$ cat config.mk
export PLATFORM = asap7
export DESIGN_NAME = irr_priority_resolver
export DESIGN_NICKNAME = d
export VERILOG_FILES = /design/src/rtl/irr_priority_resolver.sv
export SDC_FILE = /design/constraint.sdc
export NUM_CORES = 1
export LEC_CHECK = 0
export BUFFER_PORTS_ARGS = -buffer_cell BUFx2_ASAP7_75t_R
export CAP_MARGIN = 20
export CORE_MARGIN = 1
export CORE_UTILIZATION = 57
export CORNER = BC
export CTS_BUF_LIST = BUFx16f_ASAP7_75t_R
export CTS_CLUSTER_DIAMETER = 15
export DETAILED_ROUTE_END_ITERATION = 8
export MAX_ROUTING_LAYER = M5
export PLACE_DENSITY = 0.92
export SYNTH_ARGS = -nofsm -noshare
export SYNTH_HDL_FRONTEND = slang
export SYNTH_SLANG_ARGS = --single-unit
$ cat constraint.sdc
# times in ps, capacitances in fF
create_clock -name clk -period 365 [get_ports clk]
set_clock_uncertainty 20 [all_clocks]
set_input_delay 54.75 -clock clk [delete_from_list [all_inputs] [get_ports clk]]
set_output_delay 54.75 -clock clk [all_outputs]
set_load 0.5 [all_outputs]
$ cat src/rtl/irr_priority_resolver.sv
// 8259 IRR capture, OCW1 masking and rotating-priority resolution with in-service blocking.
// Optional macro IRR_INPUT_SYNC_EN adds a 2-flop synchronizer on ir_in.
module irr_priority_resolver #(
  parameter int unsigned NUM_IR     = 8,
  parameter logic [7:0]  RESET_MASK = 8'hFF
) (
  input  logic                        clk,
  input  logic                        reset,
  input  logic [NUM_IR-1:0]           ir_in,
  input  logic                        level_edge_triggered,
  input  logic [NUM_IR-1:0]           int_mask,
  input  logic [NUM_IR-1:0]           clear_IRR,
  input  logic [$clog2(NUM_IR)-1:0]   priority_rotate,
  input  logic [NUM_IR-1:0]           in_service_reg,
  input  logic                        freeze,
  output logic [NUM_IR-1:0]           interrupt_request_reg,
  output logic [NUM_IR-1:0]           interrupt,
  output logic                        int_pending
);

  localparam int unsigned IDX_W = $clog2(NUM_IR);
  localparam logic [NUM_IR-1:0] ALL_ONES = '1;

  // Only the 8-line 8259 arrangement is meaningful.
  if (NUM_IR != 8 || $bits(RESET_MASK) != NUM_IR) begin : g_bad_cfg
    $error("irr_priority_resolver supports NUM_IR = 8 only");
  end

  logic [NUM_IR-1:0] ir_s;
  logic [NUM_IR-1:0] ir_prev;
  logic [NUM_IR-1:0] irr_next;
  logic [NUM_IR-1:0] masked;
  logic [NUM_IR-1:0] next_interrupt;

`ifdef IRR_INPUT_SYNC_EN
  logic [NUM_IR-1:0] sync_q1;
  logic [NUM_IR-1:0] sync_q2;

  always_ff @(posedge clk) begin
    if (reset) begin
      sync_q1 <= '0;
      sync_q2 <= '0;
    end else begin
      sync_q1 <= ir_in;
      sync_q2 <= sync_q1;
    end
  end

  assign ir_s = sync_q2;
`else
  assign ir_s = ir_in;
`endif

  // Clear always wins over a same-cycle set.
  always_comb begin
    irr_next = '0;
    if (level_edge_triggered) begin
      irr_next = ir_s & ~clear_IRR;
    end else begin
      irr_next = (interrupt_request_reg | (ir_s & ~ir_prev)) & ~clear_IRR;
    end
  end

  // A full clear (ICW1) forces the edge history high so lines already up are not seen as edges.
  always_ff @(posedge clk) begin
    if (reset) begin
      interrupt_request_reg <= '0;
      ir_prev               <= ALL_ONES;
    end else begin
      interrupt_request_reg <= irr_next;
      ir_prev               <= (clear_IRR == ALL_ONES) ? ALL_ONES : ir_s;
    end
  end

  assign masked = interrupt_request_reg & ~int_mask;

  // Scan from the highest-priority position; rank is distance from it.
  always_comb begin : resolve
    logic [IDX_W-1:0] base;
    logic [IDX_W-1:0] pos;
    logic             req_found;
    logic [IDX_W-1:0] req_rank;
    logic [IDX_W-1:0] req_idx;
    logic             isr_found;
    logic [IDX_W-1:0] isr_rank;
    base           = priority_rotate + IDX_W'(1);
    pos            = '0;
    req_found      = 1'b0;
    req_rank       = '0;
    req_idx        = '0;
    isr_found      = 1'b0;
    isr_rank       = '0;
    next_interrupt = '0;
    for (int unsigned k = 0; k < NUM_IR; k++) begin
      pos = base + IDX_W'(k);
      if (!req_found && masked[pos]) begin
        req_found = 1'b1;
        req_rank  = IDX_W'(k);
        req_idx   = pos;
      end
      if (!isr_found && in_service_reg[pos]) begin
        isr_found = 1'b1;
        isr_rank  = IDX_W'(k);
      end
    end
    if (req_found && (!isr_found || (req_rank < isr_rank))) begin
      next_interrupt[req_idx] = 1'b1;
    end
  end

  // Output stage holds during the INTA sequence.
  always_ff @(posedge clk) begin
    if (reset) begin
      interrupt   <= '0;
      int_pending <= 1'b0;
    end else if (!freeze) begin
      interrupt   <= next_interrupt;
      int_pending <= |next_interrupt;
    end
  end

endmodule

==> results of run 1 <==
==> worst max-delay path, stage by stage <==
cell                  delay [ps]
BUFx2_ASAP7_75t_R             29
INVx3_ASAP7_75t_R             33
OA211x2_ASAP7_75t_R           30
OR3x1_ASAP7_75t_R             18
AND4x2_ASAP7_75t_R            37
AND4x2_ASAP7_75t_R            36
AOI221x1_ASAP7_75t_R          23
AOI21x1_ASAP7_75t_R           19
AND4x1_ASAP7_75t_R            24
AO21x2_ASAP7_75t_R            13
==> worst max-delay path by stage <==
stage                                            to  slack, ps  cells after the start
after global placement    interrupt[5]$_SDFFE_PP0N_         14                     10
final                     interrupt[4]$_SDFFE_PP0N_         38                     10
after detailed placement  interrupt[3]$_SDFFE_PP0N_         10                     10
after CTS                 interrupt[3]$_SDFFE_PP0N_         45                     10
after floorplan           interrupt[0]$_SDFFE_PP0N_         47                     11
after global routing      interrupt[5]$_SDFFE_PP0N_         32                     10
==> cell usage after synthesis, drive strengths merged <==
cell type and number:
NAND2 19, BUF 16, OA31 1, AOI21 7, OAI21 17, OR3 38
INV 42, OA21 18, AO221 2, OAI22 5, AND2 12, OR2 21
AO22 1, DFFHQN 25, OA22 4, OA211 28, XOR2 2, AO21 21
OR4 1, AOI221 2, NOR2 3, AND4 18, AOI22 3, NOR3 2
NAND3 3, XNOR2 6, AND3 4, AOI211 2
==> cells in the final DEF (no fill, tap or decap), types with 2 or more instances in the layout <==
cell                   n
OA21x2_ASAP7_75t_R    18
OAI22x1_ASAP7_75t_R    5
OA22x2_ASAP7_75t_R     4
AND4x1_ASAP7_75t_R    15
XOR2x2_ASAP7_75t_R     2
BUFx2_ASAP7_75t_R     55
XNOR2x2_ASAP7_75t_R    6
AND4x2_ASAP7_75t_R     3
OA211x2_ASAP7_75t_R   28
OR2x2_ASAP7_75t_R     21
INVx1_ASAP7_75t_R     41
NAND3x1_ASAP7_75t_R    3
BUFx16f_ASAP7_75t_R    3
NAND2x1_ASAP7_75t_R   18
AOI21x1_ASAP7_75t_R    7
AOI22x1_ASAP7_75t_R    3
AND3x1_ASAP7_75t_R     4
AOI211x1_ASAP7_75t_R   2
BUFx3_ASAP7_75t_R      7
AO221x1_ASAP7_75t_R    2
OAI21x1_ASAP7_75t_R   17
AND2x2_ASAP7_75t_R    12
DFFHQNx1_ASAP7_75t_R  25
NOR3x1_ASAP7_75t_R     2
AOI221x1_ASAP7_75t_R   2
AO21x1_ASAP7_75t_R    15
OR3x1_ASAP7_75t_R     36
AO21x2_ASAP7_75t_R     6
OR3x2_ASAP7_75t_R      2
NOR2x1_ASAP7_75t_R     3
==> area by class of cell <==
class | instances | area, µm²
inverter | 42 | 1.88
clock buffer | 3 | 0.962
fill | 328 | 20.0
sequential | 25 | 7.29
clock inverter | 1 | 0.0437
multi-input combinational | 240 | 25.6
tap | 58 | 1.69
timing repair buffer | 62 | 4.62
==> routing by layer <==
layer	part of all wire, %	track usage [%]
M7	0	-
M6	0	-
M5	5.1	3.13
M4	11	2.22
M3	49	20.6
M2	35	21.7
==> stage by stage <==
stage | worst slack (ps) | utilization (%) | area (µm²)
6_report | 37.9 | 67.7 | 42.1
2_1_floorplan | 46.9 | - | 36.3
3_5_place_dp | 10.2 | 66.1 | 41.1
5_1_grt | 32.3 | 67.7 | 42.1
4_1_cts | 44.8 | 67.7 | 42.1
3_3_place_gp | 13.7 | 66.1 | 41.1
==> power breakdown <==
| part | switching (µW) | internal [µW] | leakage (µW) |
|---|---|---|---|
| combinational | 76.3 | 67.5 | 0.0226 |
| sequential | 2.73 | 108 | 0.00390 |
| clock | 37.9 | 75.8 | 0.000995 |
==> cells by family after synthesis <==
logic type	after synthesis	share of synthesized area (%)
flops	25	20.1
buf+inv	58	9.28
compound gates	111	35.8
xor+xnor	8	3.54
simple gates	121	31.3
==> tab_implementation.tex, run 1 <==
\begin{tabular}{lr}
\hline
Metric & Value \\
\hline
\multicolumn{2}{l}{\textbf{Route}} \\
Routed wirelength normalized by instance count & 1.86 µm \\
Residual DRC & 0 \\
Number of DRC violations after detailed-routing iteration 0 & 92 \\
M3 wire len & 393 µm \\
Number of iterations in the first detailed-routing pass & 3 \\
Via count of the routed design & 3188 \\
Total Routed Length & 801 µm \\
Antenna viol nets, final & 0 \\
M4 Wirelength & 86 µm \\
Post-route M2 wirelength & 280 µm \\
Average via count per standard cell & 7.40 \\
\multicolumn{2}{l}{\textbf{Yosys}} \\
Number of flip-flops and latches in the synthesized netlist & 25 \\
Cells after synthesis & 323 \\
Syn Nets & 362 \\
Post-synthesis cell type count & 38 \\
Leading cell types by total area after synthesis & DFFHQNx1\_ASAP7\_75t\_R (20\%), OA211x2\_ASAP7\_75t\_R (9.0\%), OR3x1\_ASAP7\_75t\_R (8.7\%) \\
Cell type with the largest total area after synthesis & DFFHQNx1\_ASAP7\_75t\_R \\
Fraction of post-synthesis cell area in the top cell type by area & 20.1\% \\
Post-synthesis average cell area & 0.112 µm² \\
Yosys synthesis warning count & 1 \\
Sequential share of the synthesized area & 20.1\% \\
Mapped cell area & 36.3 µm² \\
\multicolumn{2}{l}{\textbf{Global route}} \\
Total congestion overflow after global routing & 0 \\
Vias in the first global route & 2964 \\
Largest net degree at the start of global routing & 28 \\
Total routing usage reported by global routing & 12.8\% \\
First-pass GRT wire length & 1300 µm \\
\multicolumn{2}{l}{\textbf{CTS}} \\
Number of levels in the clock H-tree & 1 \\
Clock Tree Root & BUFx16f\_ASAP7\_75t\_R \\
Number of post-CTS setup repair buffers & 0 \\
Clock transition time at the flip-flop clock pins of the worst setup and hold paths & 9 ps \\
Number of clock sinks seen by CTS & 25 \\
Clock tree from TritonCTS & built \\
Bufs on Longest Clock Path & 2 \\
Skew-Pair Late Insertion Delay & 30 ps \\
TritonCTS Buffers & 3 \\
Cts-stage hold buffer count & 0 \\
Number of gates resized after cts & 0 \\
\multicolumn{2}{l}{\textbf{Critical path}} \\
CP Class & primary input to flip-flop \\
Maximum net fanout on the critical path & 27 \\
Launching element type of the critical path & primary input \\
RR Endpoint & interrupt[4]\$\_SDFFE\_PP0N\_ \\
Setup slack of the worst register-to-register path & 67 ps \\
Worst-case reg-to-reg path depth & 9 \\
Beginning of the worst register-to-register path & interrupt\_request\_reg[3]\$\_SDFF\_PP0\_ \\
Critical path required time & 364 ps \\
Arr. time, crit path & 326 ps \\
Launch point of the critical path & priority\_rotate[0] \\
Critical path capture point type & flip-flop \\
\multicolumn{2}{l}{\textbf{Place}} \\
Weighted congestion reported at the end of routability-driven placement & 0.690 \\
Cell count after placement & 427 \\
Detailed-placement wirelength estimate & 657 µm \\
Port buffer count & 55 \\
\multicolumn{2}{l}{\textbf{STA}} \\
Final-report max-slew violation count & 0 \\
Crit share post-route & 89.6\% \\
Shortest clock period the worst path allows after layout & 327 ps \\
Setup repair after global routing missed its margin & false \\
Max\_slew headroom & 81.1\% \\
Max Clock Freq & 3060 MHz \\
Worst hold slack & 15.7 ps \\
Final number of hold-violating endpoints & 0 \\
Setup TNS & 0 ps \\
Final setup violation count & 0 \\
Worst-Margin Slew & 60.5 ps \\
\multicolumn{2}{l}{\textbf{Finish}} \\
Fraction of layout cells with a size suffix above 1 & 45.8\% \\
\# diodes & 0 \\
Number of nets in the layout & 413 \\
Non-Filler Instances & 431 \\
Layout Area Growth over Synthesis & 16.1\% \\
\multicolumn{2}{l}{\textbf{Pwr}} \\
Static Leakage & 0.0275 µW \\
Largest vdd supply drop & 2.86 mV \\
Total power & 369 µW \\
Power density relative to cell area & 8760 nW/µm² \\
\multicolumn{2}{l}{\textbf{Floorplan}} \\
Ports & 56 \\
Number of placement rows & 29 \\
Initial core utilization & 58.4\% \\
Die Ht & 9.98 µm \\
Core area & 62.2 µm² \\
DIE AREA & 99.5 µm² \\
X dimension of the die & 9.98 µm \\
\multicolumn{2}{l}{\textbf{Worst hold path}} \\
Capture endpoint of the worst hold path & interrupt[6]\$\_SDFFE\_PP0N\_ \\
HP Start & interrupt[6]\$\_SDFFE\_PP0N\_ \\
Type of the tightest min-delay check & flip-flop to flip-flop \\
Hold-critical path depth & 1 \\
\multicolumn{2}{l}{\textbf{Flow run}} \\
Maximum Capacitance Violations & 0 \\
\multicolumn{2}{l}{\textbf{Status}} \\
Result of the run & complete, no violations \\
\hline
\end{tabular}
Power figures use the tool's default switching activity.
==> run 2, diff against run 1 <==
- ABC_AREA: default -> 1
- PLACE_DENSITY: 0.92 -> 0.91
==> run 2 against run 1 <==
  * Register-to-register slack got worse by 8 ps
  * Routed wire length is 7.2% lower
  * Utilization increased by 0.83 points
==> tab_implementation.tex, run 2 <==
\begin{tabular}{lr}
\hline
Metric & Value \\
\hline
\multicolumn{2}{l}{\textbf{Global route}} \\
Largest net degree at the start of global routing & 17 (-39\%) \\
First-pass GRT wire length & 1300 µm (-0.69\%) \\
Total congestion overflow after global routing & 0 (unchanged) \\
Vias in the first global route & 3002 (+1.3\%) \\
Total routing usage reported by global routing & 11.5\% (-1.4 points) \\
\multicolumn{2}{l}{\textbf{Worst hold path}} \\
Hold-critical path depth & 3 (+2) \\
Capture endpoint of the worst hold path & ir\_prev[0]\$\_SDFF\_PP1\_ \\
Type of the tightest min-delay check & primary input to flip-flop \\
HP Start & ir\_in[0] \\
\multicolumn{2}{l}{\textbf{Critical path}} \\
Maximum net fanout on the critical path & 8 (-70\%) \\
RR Endpoint & interrupt[1]\$\_SDFFE\_PP0N\_ \\
CP Class & primary input to flip-flop \\
Critical path required time & 363 ps (about the same) \\
Crit-path cells & BUFx2 -> BUFx3 -> OAI21x1 -> AOI21x1 -> OAI21x1 -> NAND2x2 -> NAND2x2 -> NOR3x2 -> NAND3x2 -> NOR2x2 -> NAND2x1 -> NAND2x2 -> NOR2x2 -> NAND2x1 -> AOI21x1 \\
Cell repeated most along the worst path & NAND2x2\_ASAP7\_75t\_R \\
Critical path capture point type & flip-flop \\
Biggest cell delay along the critical path & 30 ps (-7 ps) \\
Worst-case reg-to-reg path depth & 13 (+4) \\
Beginning of the worst register-to-register path & interrupt\_request\_reg[0]\$\_SDFF\_PP0\_ \\
Arr. time, crit path & 329 ps (+3 ps) \\
Slowest cell on the critical path & NAND3x2\_ASAP7\_75t\_R \\
Launch point of the critical path & priority\_rotate[0] \\
Launching element type of the critical path & primary input \\
Setup slack of the worst register-to-register path & 60 ps (-8 ps) \\
\multicolumn{2}{l}{\textbf{Yosys}} \\
Number of flip-flops and latches in the synthesized netlist & 25 (unchanged) \\
Post-synthesis cell type count & 34 (-11\%) \\
Cell type with the largest total area after synthesis & DFFHQNx1\_ASAP7\_75t\_R \\
Most common cell in the netlist & NAND2x1\_ASAP7\_75t\_R \\
Most instantiated cells after synthesis & NAND2x1\_ASAP7\_75t\_R (57), INVx1\_ASAP7\_75t\_R (53), NOR2x1\_ASAP7\_75t\_R (41) \\
Post-synthesis async set-or-reset flop share & 0\% (unchanged) \\
Sequential share of the synthesized area & 18.2\% (-1.9 points) \\
Most common flop cell mapped by yosys & DFFHQNx1\_ASAP7\_75t\_R \\
Post-synthesis average cell area & 0.111 µm² (-1.2\%) \\
Mapped cell area & 40.0 µm² (+10\%) \\
Yosys synthesis warning count & 1 (unchanged) \\
Syn Nets & 399 (+10\%) \\
Leading cell types by total area after synthesis & DFFHQNx1\_ASAP7\_75t\_R (18\%), NAND2x1\_ASAP7\_75t\_R (12\%), OAI21x1\_ASAP7\_75t\_R (12\%) \\
Fraction of post-synthesis cell area in the top cell type by area & 18.2\% (-1.9 points) \\
Cells after synthesis & 360 (+11\%) \\
\multicolumn{2}{l}{\textbf{CTS}} \\
Skew-Pair Late Insertion Delay & 29 ps (about the same) \\
Bufs on Longest Clock Path & 2 (unchanged) \\
Cts-stage hold buffer count & 0 (unchanged) \\
Clock transition time at the flip-flop clock pins of the worst setup and hold paths & 11 ps (about the same) \\
Clock Tree Root & BUFx16f\_ASAP7\_75t\_R \\
Number of clock sinks seen by CTS & 25 (unchanged) \\
Number of gates resized after cts & 0 (unchanged) \\
Clock tree from TritonCTS & built \\
Number of post-CTS setup repair buffers & 0 (unchanged) \\
TritonCTS Buffers & 3 (unchanged) \\
Number of levels in the clock H-tree & 1 (unchanged) \\
\multicolumn{2}{l}{\textbf{STA}} \\
Worst-Margin Slew & 65.4 ps (+4.89 ps) \\
Final number of hold-violating endpoints & 0 (unchanged) \\
Shortest clock period the worst path allows after layout & 331 ps (+4.10 ps) \\
Crit share post-route & 90.7\% (+1.1 points) \\
Max\_slew headroom & 79.6\% (-1.5 points) \\
Final-report max-slew violation count & 0 (unchanged) \\
Setup TNS & 0 ps (unchanged) \\
Final setup violation count & 0 (unchanged) \\
Setup repair after global routing missed its margin & false \\
Worst hold slack & 17.3 ps (+1.68 ps) \\
Max Clock Freq & 3020 MHz (-1.2\%) \\
\multicolumn{2}{l}{\textbf{Pwr}} \\
Largest vdd supply drop & 3.12 mV (+9.0\%) \\
Static Leakage & 0.0267 µW (-2.9\%) \\
Power density relative to cell area & 9340 nW/µm² (+6.7\%) \\
\multicolumn{2}{l}{\textbf{Flow run}} \\
Maximum Capacitance Violations & 0 (unchanged) \\
\multicolumn{2}{l}{\textbf{Route}} \\
Antenna viol nets, final & 0 (unchanged) \\
Routed wirelength normalized by instance count & 1.56 µm (-16\%) \\
Post-route M2 wirelength & 270 µm (-3.6\%) \\
Average via count per standard cell & 6.30 (-15\%) \\
Residual DRC & 0 (unchanged) \\
Via count of the routed design & 3005 (-5.7\%) \\
Total Routed Length & 743 µm (-7.2\%) \\
M3 wire len & 384 µm (-2.3\%) \\
Number of iterations in the first detailed-routing pass & 2 (-1) \\
M4 Wirelength & 64 µm (-26\%) \\
Number of DRC violations after detailed-routing iteration 0 & 49 (-47\%) \\
\multicolumn{2}{l}{\textbf{Floorplan}} \\
Die Ht & 10.4 µm (+4.0\%) \\
X dimension of the die & 10.4 µm (+4.0\%) \\
Number of placement rows & 30 (+3.4\%) \\
DIE AREA & 108 µm² (+8.1\%) \\
Initial core utilization & 59.3\% (+0.97 points) \\
Core area & 67.4 µm² (+8.4\%) \\
Ports & 56 (unchanged) \\
\multicolumn{2}{l}{\textbf{Place}} \\
Weighted congestion reported at the end of routability-driven placement & 0.594 (-14\%) \\
Port buffer count & 55 (unchanged) \\
Detailed-placement wirelength estimate & 646 µm (-1.7\%) \\
\multicolumn{2}{l}{\textbf{Finish}} \\
\# diodes & 0 (unchanged) \\
Layout Area Growth over Synthesis & 15.6\% \\
Commonest cells after routing, fill and taps aside & NAND2x1\_ASAP7\_75t\_R (57), BUFx2\_ASAP7\_75t\_R (55), INVx1\_ASAP7\_75t\_R (53), NOR2x1\_ASAP7\_75t\_R (41), OAI21x1\_ASAP7\_75t\_R (40) \\
Fill cells & 335 (+2.1\%) \\
Number of nets in the layout & 457 (+11\%) \\
Most frequent standard cell in the layout excluding fill and tap cells & NAND2x1\_ASAP7\_75t\_R \\
Fraction of layout cells with a size suffix above 1 & 29.0\% (-17 points) \\
\multicolumn{2}{l}{\textbf{Status}} \\
Result of the run & complete, no violations \\
\hline
\end{tabular}
[run 2: cell type report]
cell class | count | area [µm²] | area share [%]
Multi-Input combinational cell | 263 | 28.3 | 61.2
Sequential cell | 25 | 7.29 | 15.8
Timing Repair Buffer | 67 | 5.06 | 11.0
Inverter | 58 | 2.78 | 6.03
Tap cell | 60 | 1.75 | 3.79
Clock buffer | 3 | 0.962 | 2.08
Clock inverter | 1 | 0.0583 | 0.126
[run 2: cell families (layout without fill, tap and decap cells)]
family,after synthesis,in the layout,share of synthesized area [%]
AO/OA/AOI/OAI,115,115,31.8
XOR/XNOR,4,4,1.61
buffers and inverters,72,129,11.0
flip-flops,25,25,18.2
AND/OR/NAND/NOR,144,144,37.4
[run 2: through the flow]
| step | cells | setup WS, ps | instance area, µm² | utilization [%] | power (µW) |
|---|---|---|---|---|---|
| 2_1_floorplan | 360 | 25.4 | 40.0 | - | 290 |
| 5_1_grt | 477 | 19.9 | 46.2 | 68.6 | 444 |
| 6_report | 477 | 33.8 | 46.2 | 68.6 | 432 |
| 3_5_place_dp | 473 | 2.86 | 45.2 | 67.1 | 319 |
| 4_1_cts | 477 | 33.8 | 46.2 | 68.6 | 432 |
| 3_3_place_gp | 473 | 8.65 | 45.2 | 67.1 | 316 |
[run 2: worst max path at each step]
stage                           endpoint  slack (ps)
6_report       interrupt[1]$_SDFFE_PP0N_          34
5_1_grt        interrupt[2]$_SDFFE_PP0N_          20
4_1_cts        interrupt[1]$_SDFFE_PP0N_          34
3_5_place_dp   interrupt[1]$_SDFFE_PP0N_           3
3_3_place_gp   interrupt[3]$_SDFFE_PP0N_           9
2_1_floorplan  interrupt[0]$_SDFFE_PP0N_          25
[run 2: critical path: cells and delay by family]
family                 cells  cell delay, ps
AO/OA/AOI/OAI              4              57
buffers and inverters      2              51
AND/OR/NAND/NOR            9             160
[run 2: layer usage]
layer  vias to the layer above  share of wire [%]  GRT usage [%]
M2                        1553                 36           19.6
M3                         159                 52           18.8
M7                           -                  0              -
M6                           0                  0              -
M1                        1264                  -              -
M4                          29                8.6           1.93
M5                           0                3.2           2.09
[run 2: report_power, final]
group	internal, µW	switching [µW]
logic	73.4	130
clock network	76.0	39.1
registers	110	2.75
total	259	172
==> run 3, diff against run 2 <==
- PLACE_DENSITY: 0.91 -> 0.78
==> run 3 against run 2 <==
  * Flip-flop and latch count stayed put
  * Sequential power hardly changed
  * Utilization hardly changed
  * Combinational power hardly changed
  * Register-to-register slack worse by 5 ps
  * Setup slack worse by 4.7 ps
  * Global-route usage hardly changed
  * Clock power hardly changed
  * Routed wire length is 0.94% lower
  * Sequential share of layout area hardly changed
  * Die area stayed put
  * Power is 0.51% lower
==> tab_implementation.tex, run 3 (synthesis gave the netlist of run 2 again) <==
\begin{tabular}{lr}
\hline
Metric & Value \\
\hline
\multicolumn{2}{l}{\textbf{Floorplan}} \\
Ports & 56 (unchanged) \\
DIE AREA & 108 µm² (unchanged) \\
X dimension of the die & 10.4 µm (unchanged) \\
Core area & 67.4 µm² (unchanged) \\
Initial core utilization & 59.3\% (unchanged) \\
Number of placement rows & 30 (unchanged) \\
Die Ht & 10.4 µm (unchanged) \\
\multicolumn{2}{l}{\textbf{CTS}} \\
Number of post-CTS setup repair buffers & 0 (unchanged) \\
Clock transition time at the flip-flop clock pins of the worst setup and hold paths & 11 ps (about the same) \\
Number of clock sinks seen by CTS & 25 (unchanged) \\
Number of levels in the clock H-tree & 1 (unchanged) \\
Number of gates resized after cts & 0 (unchanged) \\
Clock Tree Root & BUFx16f\_ASAP7\_75t\_R \\
Bufs on Longest Clock Path & 2 (unchanged) \\
Skew-Pair Late Insertion Delay & 30 ps (about the same) \\
TritonCTS Buffers & 3 (unchanged) \\
Clock tree from TritonCTS & built \\
Cts-stage hold buffer count & 0 (unchanged) \\
\multicolumn{2}{l}{\textbf{Global route}} \\
Largest net degree at the start of global routing & 17 (unchanged) \\
Total routing usage reported by global routing & 11.5\% (about the same) \\
Vias in the first global route & 2902 (-3.3\%) \\
Total congestion overflow after global routing & 0 (unchanged) \\
First-pass GRT wire length & 1280 µm (-1.4\%) \\
\multicolumn{2}{l}{\textbf{Critical path}} \\
Launching element type of the critical path & primary input \\
Cell class contributing the biggest share of worst-path delay & simple AND/OR/NAND/NOR gates \\
Launch point of the critical path & priority\_rotate[0] \\
Slowest cell on the critical path & NAND3x2\_ASAP7\_75t\_R \\
Worst-case reg-to-reg path depth & 13 (unchanged) \\
Logic depth of the worst path, buffers included & 15 (unchanged) \\
Beginning of the worst register-to-register path & interrupt\_request\_reg[4]\$\_SDFF\_PP0\_ \\
Crit-path cells & BUFx2 -> BUFx3 -> OAI21x1 -> AOI21x1 -> OAI21x1 -> NAND2x2 -> NAND2x2 -> NOR3x2 -> NAND3x2 -> NOR2x2 -> NOR2x1 -> NOR2x2 -> NOR3x2 -> NAND2x1 -> AOI21x1 \\
Arr. time, crit path & 334 ps (+4 ps) \\
Count of buffer and inverter cells on the critical path & 2 (unchanged) \\
RR Endpoint & interrupt[0]\$\_SDFFE\_PP0N\_ \\
Critical path capture point type & flip-flop \\
Biggest cell delay along the critical path & 31 ps (about the same) \\
Setup slack of the worst register-to-register path & 54 ps (-5 ps) \\
Maximum net fanout on the critical path & 8 (unchanged) \\
CP Class & primary input to flip-flop \\
Critical path required time & 363 ps (about the same) \\
Crit path capture & interrupt[0]\$\_SDFFE\_PP0N\_ \\
\multicolumn{2}{l}{\textbf{Place}} \\
Post-placement worst setup slack & 1.75 ps (-1.11 ps) \\
Weighted congestion reported at the end of routability-driven placement & 0.601 (+1.1\%) \\
Detailed-placement wirelength estimate & 650 µm (+0.48\%) \\
Cell count after placement & 473 (unchanged) \\
Port buffer count & 55 (unchanged) \\
\multicolumn{2}{l}{\textbf{Finish}} \\
Register cell area after layout & 7.29 µm² (unchanged) \\
Commonest cells after routing, fill and taps aside & NAND2x1\_ASAP7\_75t\_R (57), BUFx2\_ASAP7\_75t\_R (55), INVx1\_ASAP7\_75t\_R (54), NOR2x1\_ASAP7\_75t\_R (41), OAI21x1\_ASAP7\_75t\_R (40) \\
Area of the multi-input gates & 28.3 µm² (unchanged) \\
Number of nets in the layout & 457 (unchanged) \\
Fraction of layout cells with a size suffix above 1 & 28.8\% (-0.24 points) \\
\# diodes & 0 (unchanged) \\
Fill cells & 394 (+18\%) \\
Most frequent standard cell in the layout excluding fill and tap cells & NAND2x1\_ASAP7\_75t\_R \\
Layout Area Growth over Synthesis & 15.5\% (about the same) \\
Non-Filler Instances & 477 (unchanged) \\
\multicolumn{2}{l}{\textbf{Pwr}} \\
Sequential fraction of design power & 26.3\% (+0.2 points) \\
Static Leakage & 0.0267 µW (about the same) \\
Logic pwr share & 47.2\% (about the same) \\
Power density relative to cell area & 9300 nW/µm² (-0.48\%) \\
Internal power component & 259 µW (-0.31\%) \\
Switching fraction of total power & 39.8\% (-0.12 points) \\
Relative contribution of the clock network to total power & 26.5\% (-0.2 points) \\
Largest vdd supply drop & 3.28 mV (+5.0\%) \\
Reported net switching power & 171 µW (-0.82\%) \\
\multicolumn{2}{l}{\textbf{STA}} \\
Setup repair after global routing missed its margin & false \\
Final-report max-slew violation count & 0 (unchanged) \\
Crit share post-route & 92.0\% (+1.3 points) \\
Crit path setup slack, layout & 29.1 ps (-4.72 ps) \\
Setup TNS & 0 ps (unchanged) \\
Final setup violation count & 0 (unchanged) \\
Max\_slew headroom & 79.8\% (+0.20 points) \\
Max Clock Freq & 2980 MHz (-1.4\%) \\
Worst-Margin Slew & 64.7 ps (-0.648 ps) \\
Final number of hold-violating endpoints & 0 (unchanged) \\
Shortest clock period the worst path allows after layout & 336 ps (+4.72 ps) \\
\multicolumn{2}{l}{\textbf{Route}} \\
Number of DRC violations after detailed-routing iteration 0 & 40 (-18\%) \\
Routed wirelength normalized by instance count & 1.54 µm (-0.94\%) \\
Via count of the routed design & 3009 (+0.13\%) \\
Average via count per standard cell & 6.31 (+0.13\%) \\
Total Routed Length & 736 µm (-0.94\%) \\
Residual DRC & 0 (unchanged) \\
Antenna viol nets, final & 0 (unchanged) \\
Number of iterations in the first detailed-routing pass & 2 (unchanged) \\
\multicolumn{2}{l}{\textbf{Status}} \\
Result of the run & complete, no violations \\
\multicolumn{2}{l}{\textbf{Flow run}} \\
Maximum Capacitance Violations & 0 (unchanged) \\
\multicolumn{2}{l}{\textbf{Worst hold path}} \\
Type of the tightest min-delay check & primary input to flip-flop \\
\hline
\end{tabular}
run 3: cell type report:
class                   count  share of cell area [%]
multi-input cells         263                    61.3
clock inverters             1                  0.0947
clock buffers               3                    2.08
inverters                  58                    6.03
repair buffers             67                    11.0
flip-flops and latches     25                    15.8
well taps                  60                    3.79
run 3: through the flow:
| stage | util, % | hold slack (ps) | instance area [µm²] | power [µW] |
|---|---|---|---|---|
| final | 68.5 | 16.1 | 46.2 | 429 |
| after global routing | 68.5 | 17.1 | 46.2 | 443 |
| after CTS | 68.5 | 17.1 | 46.2 | 430 |
| after detailed placement | 67.1 | 25.9 | 45.2 | 318 |
| after global placement | 67.1 | 25.2 | 45.2 | 316 |
| after floorplan | - | 24.4 | 40.0 | 290 |
run 3: metal layers:
metal / vias to the layer above / GRT usage (%) / wire (µm)
M5: 0 / 2.51 / 31
M7: - / - / 0
M4: 39 / 1.82 / 49
M6: 0 / - / 0
M1: 1264 / - / -
M3: 141 / 17.4 / 356
M2: 1565 / 20.9 / 298
run 3: worst min-delay path by stage:
stage                                          from                         to  slack [ps]  cells past startpoint
final                                      ir_in[4]      ir_prev[4]$_SDFF_PP1_          16                      3
after global routing                       ir_in[3]      ir_prev[3]$_SDFF_PP1_          17                      3
after CTS                                  ir_in[6]      ir_prev[6]$_SDFF_PP1_          17                      3
after detailed placement  interrupt[4]$_SDFFE_PP0N_  interrupt[4]$_SDFFE_PP0N_          26                      3
after global placement    interrupt[5]$_SDFFE_PP0N_  interrupt[5]$_SDFFE_PP0N_          25                      3
after floorplan           interrupt[0]$_SDFFE_PP0N_  interrupt[0]$_SDFFE_PP0N_          24                      3
run 3: worst register-to-register path, stage by stage (launching register included):
cell	delay (ps)
DFFHQNx1_ASAP7_75t_R	46
OAI21x1_ASAP7_75t_R	21
AOI21x1_ASAP7_75t_R	16
OAI21x1_ASAP7_75t_R	20
NAND2x2_ASAP7_75t_R	13
NAND2x2_ASAP7_75t_R	21
NOR3x2_ASAP7_75t_R	25
NAND3x2_ASAP7_75t_R	31
NOR2x2_ASAP7_75t_R	22
NOR2x1_ASAP7_75t_R	16
NOR2x2_ASAP7_75t_R	15
NOR3x2_ASAP7_75t_R	14
NAND2x1_ASAP7_75t_R	10
AOI21x1_ASAP7_75t_R	10
run 3: power groups by stage:
stage          sequential (µW)  combinational, µW  clock, µW
3_3_place_gp               115                201          0
4_1_cts                    113                203        114
2_1_floorplan              115                175          0
5_1_grt                    113                212        118
6_report                   113                203        114
3_5_place_dp               115                203          0
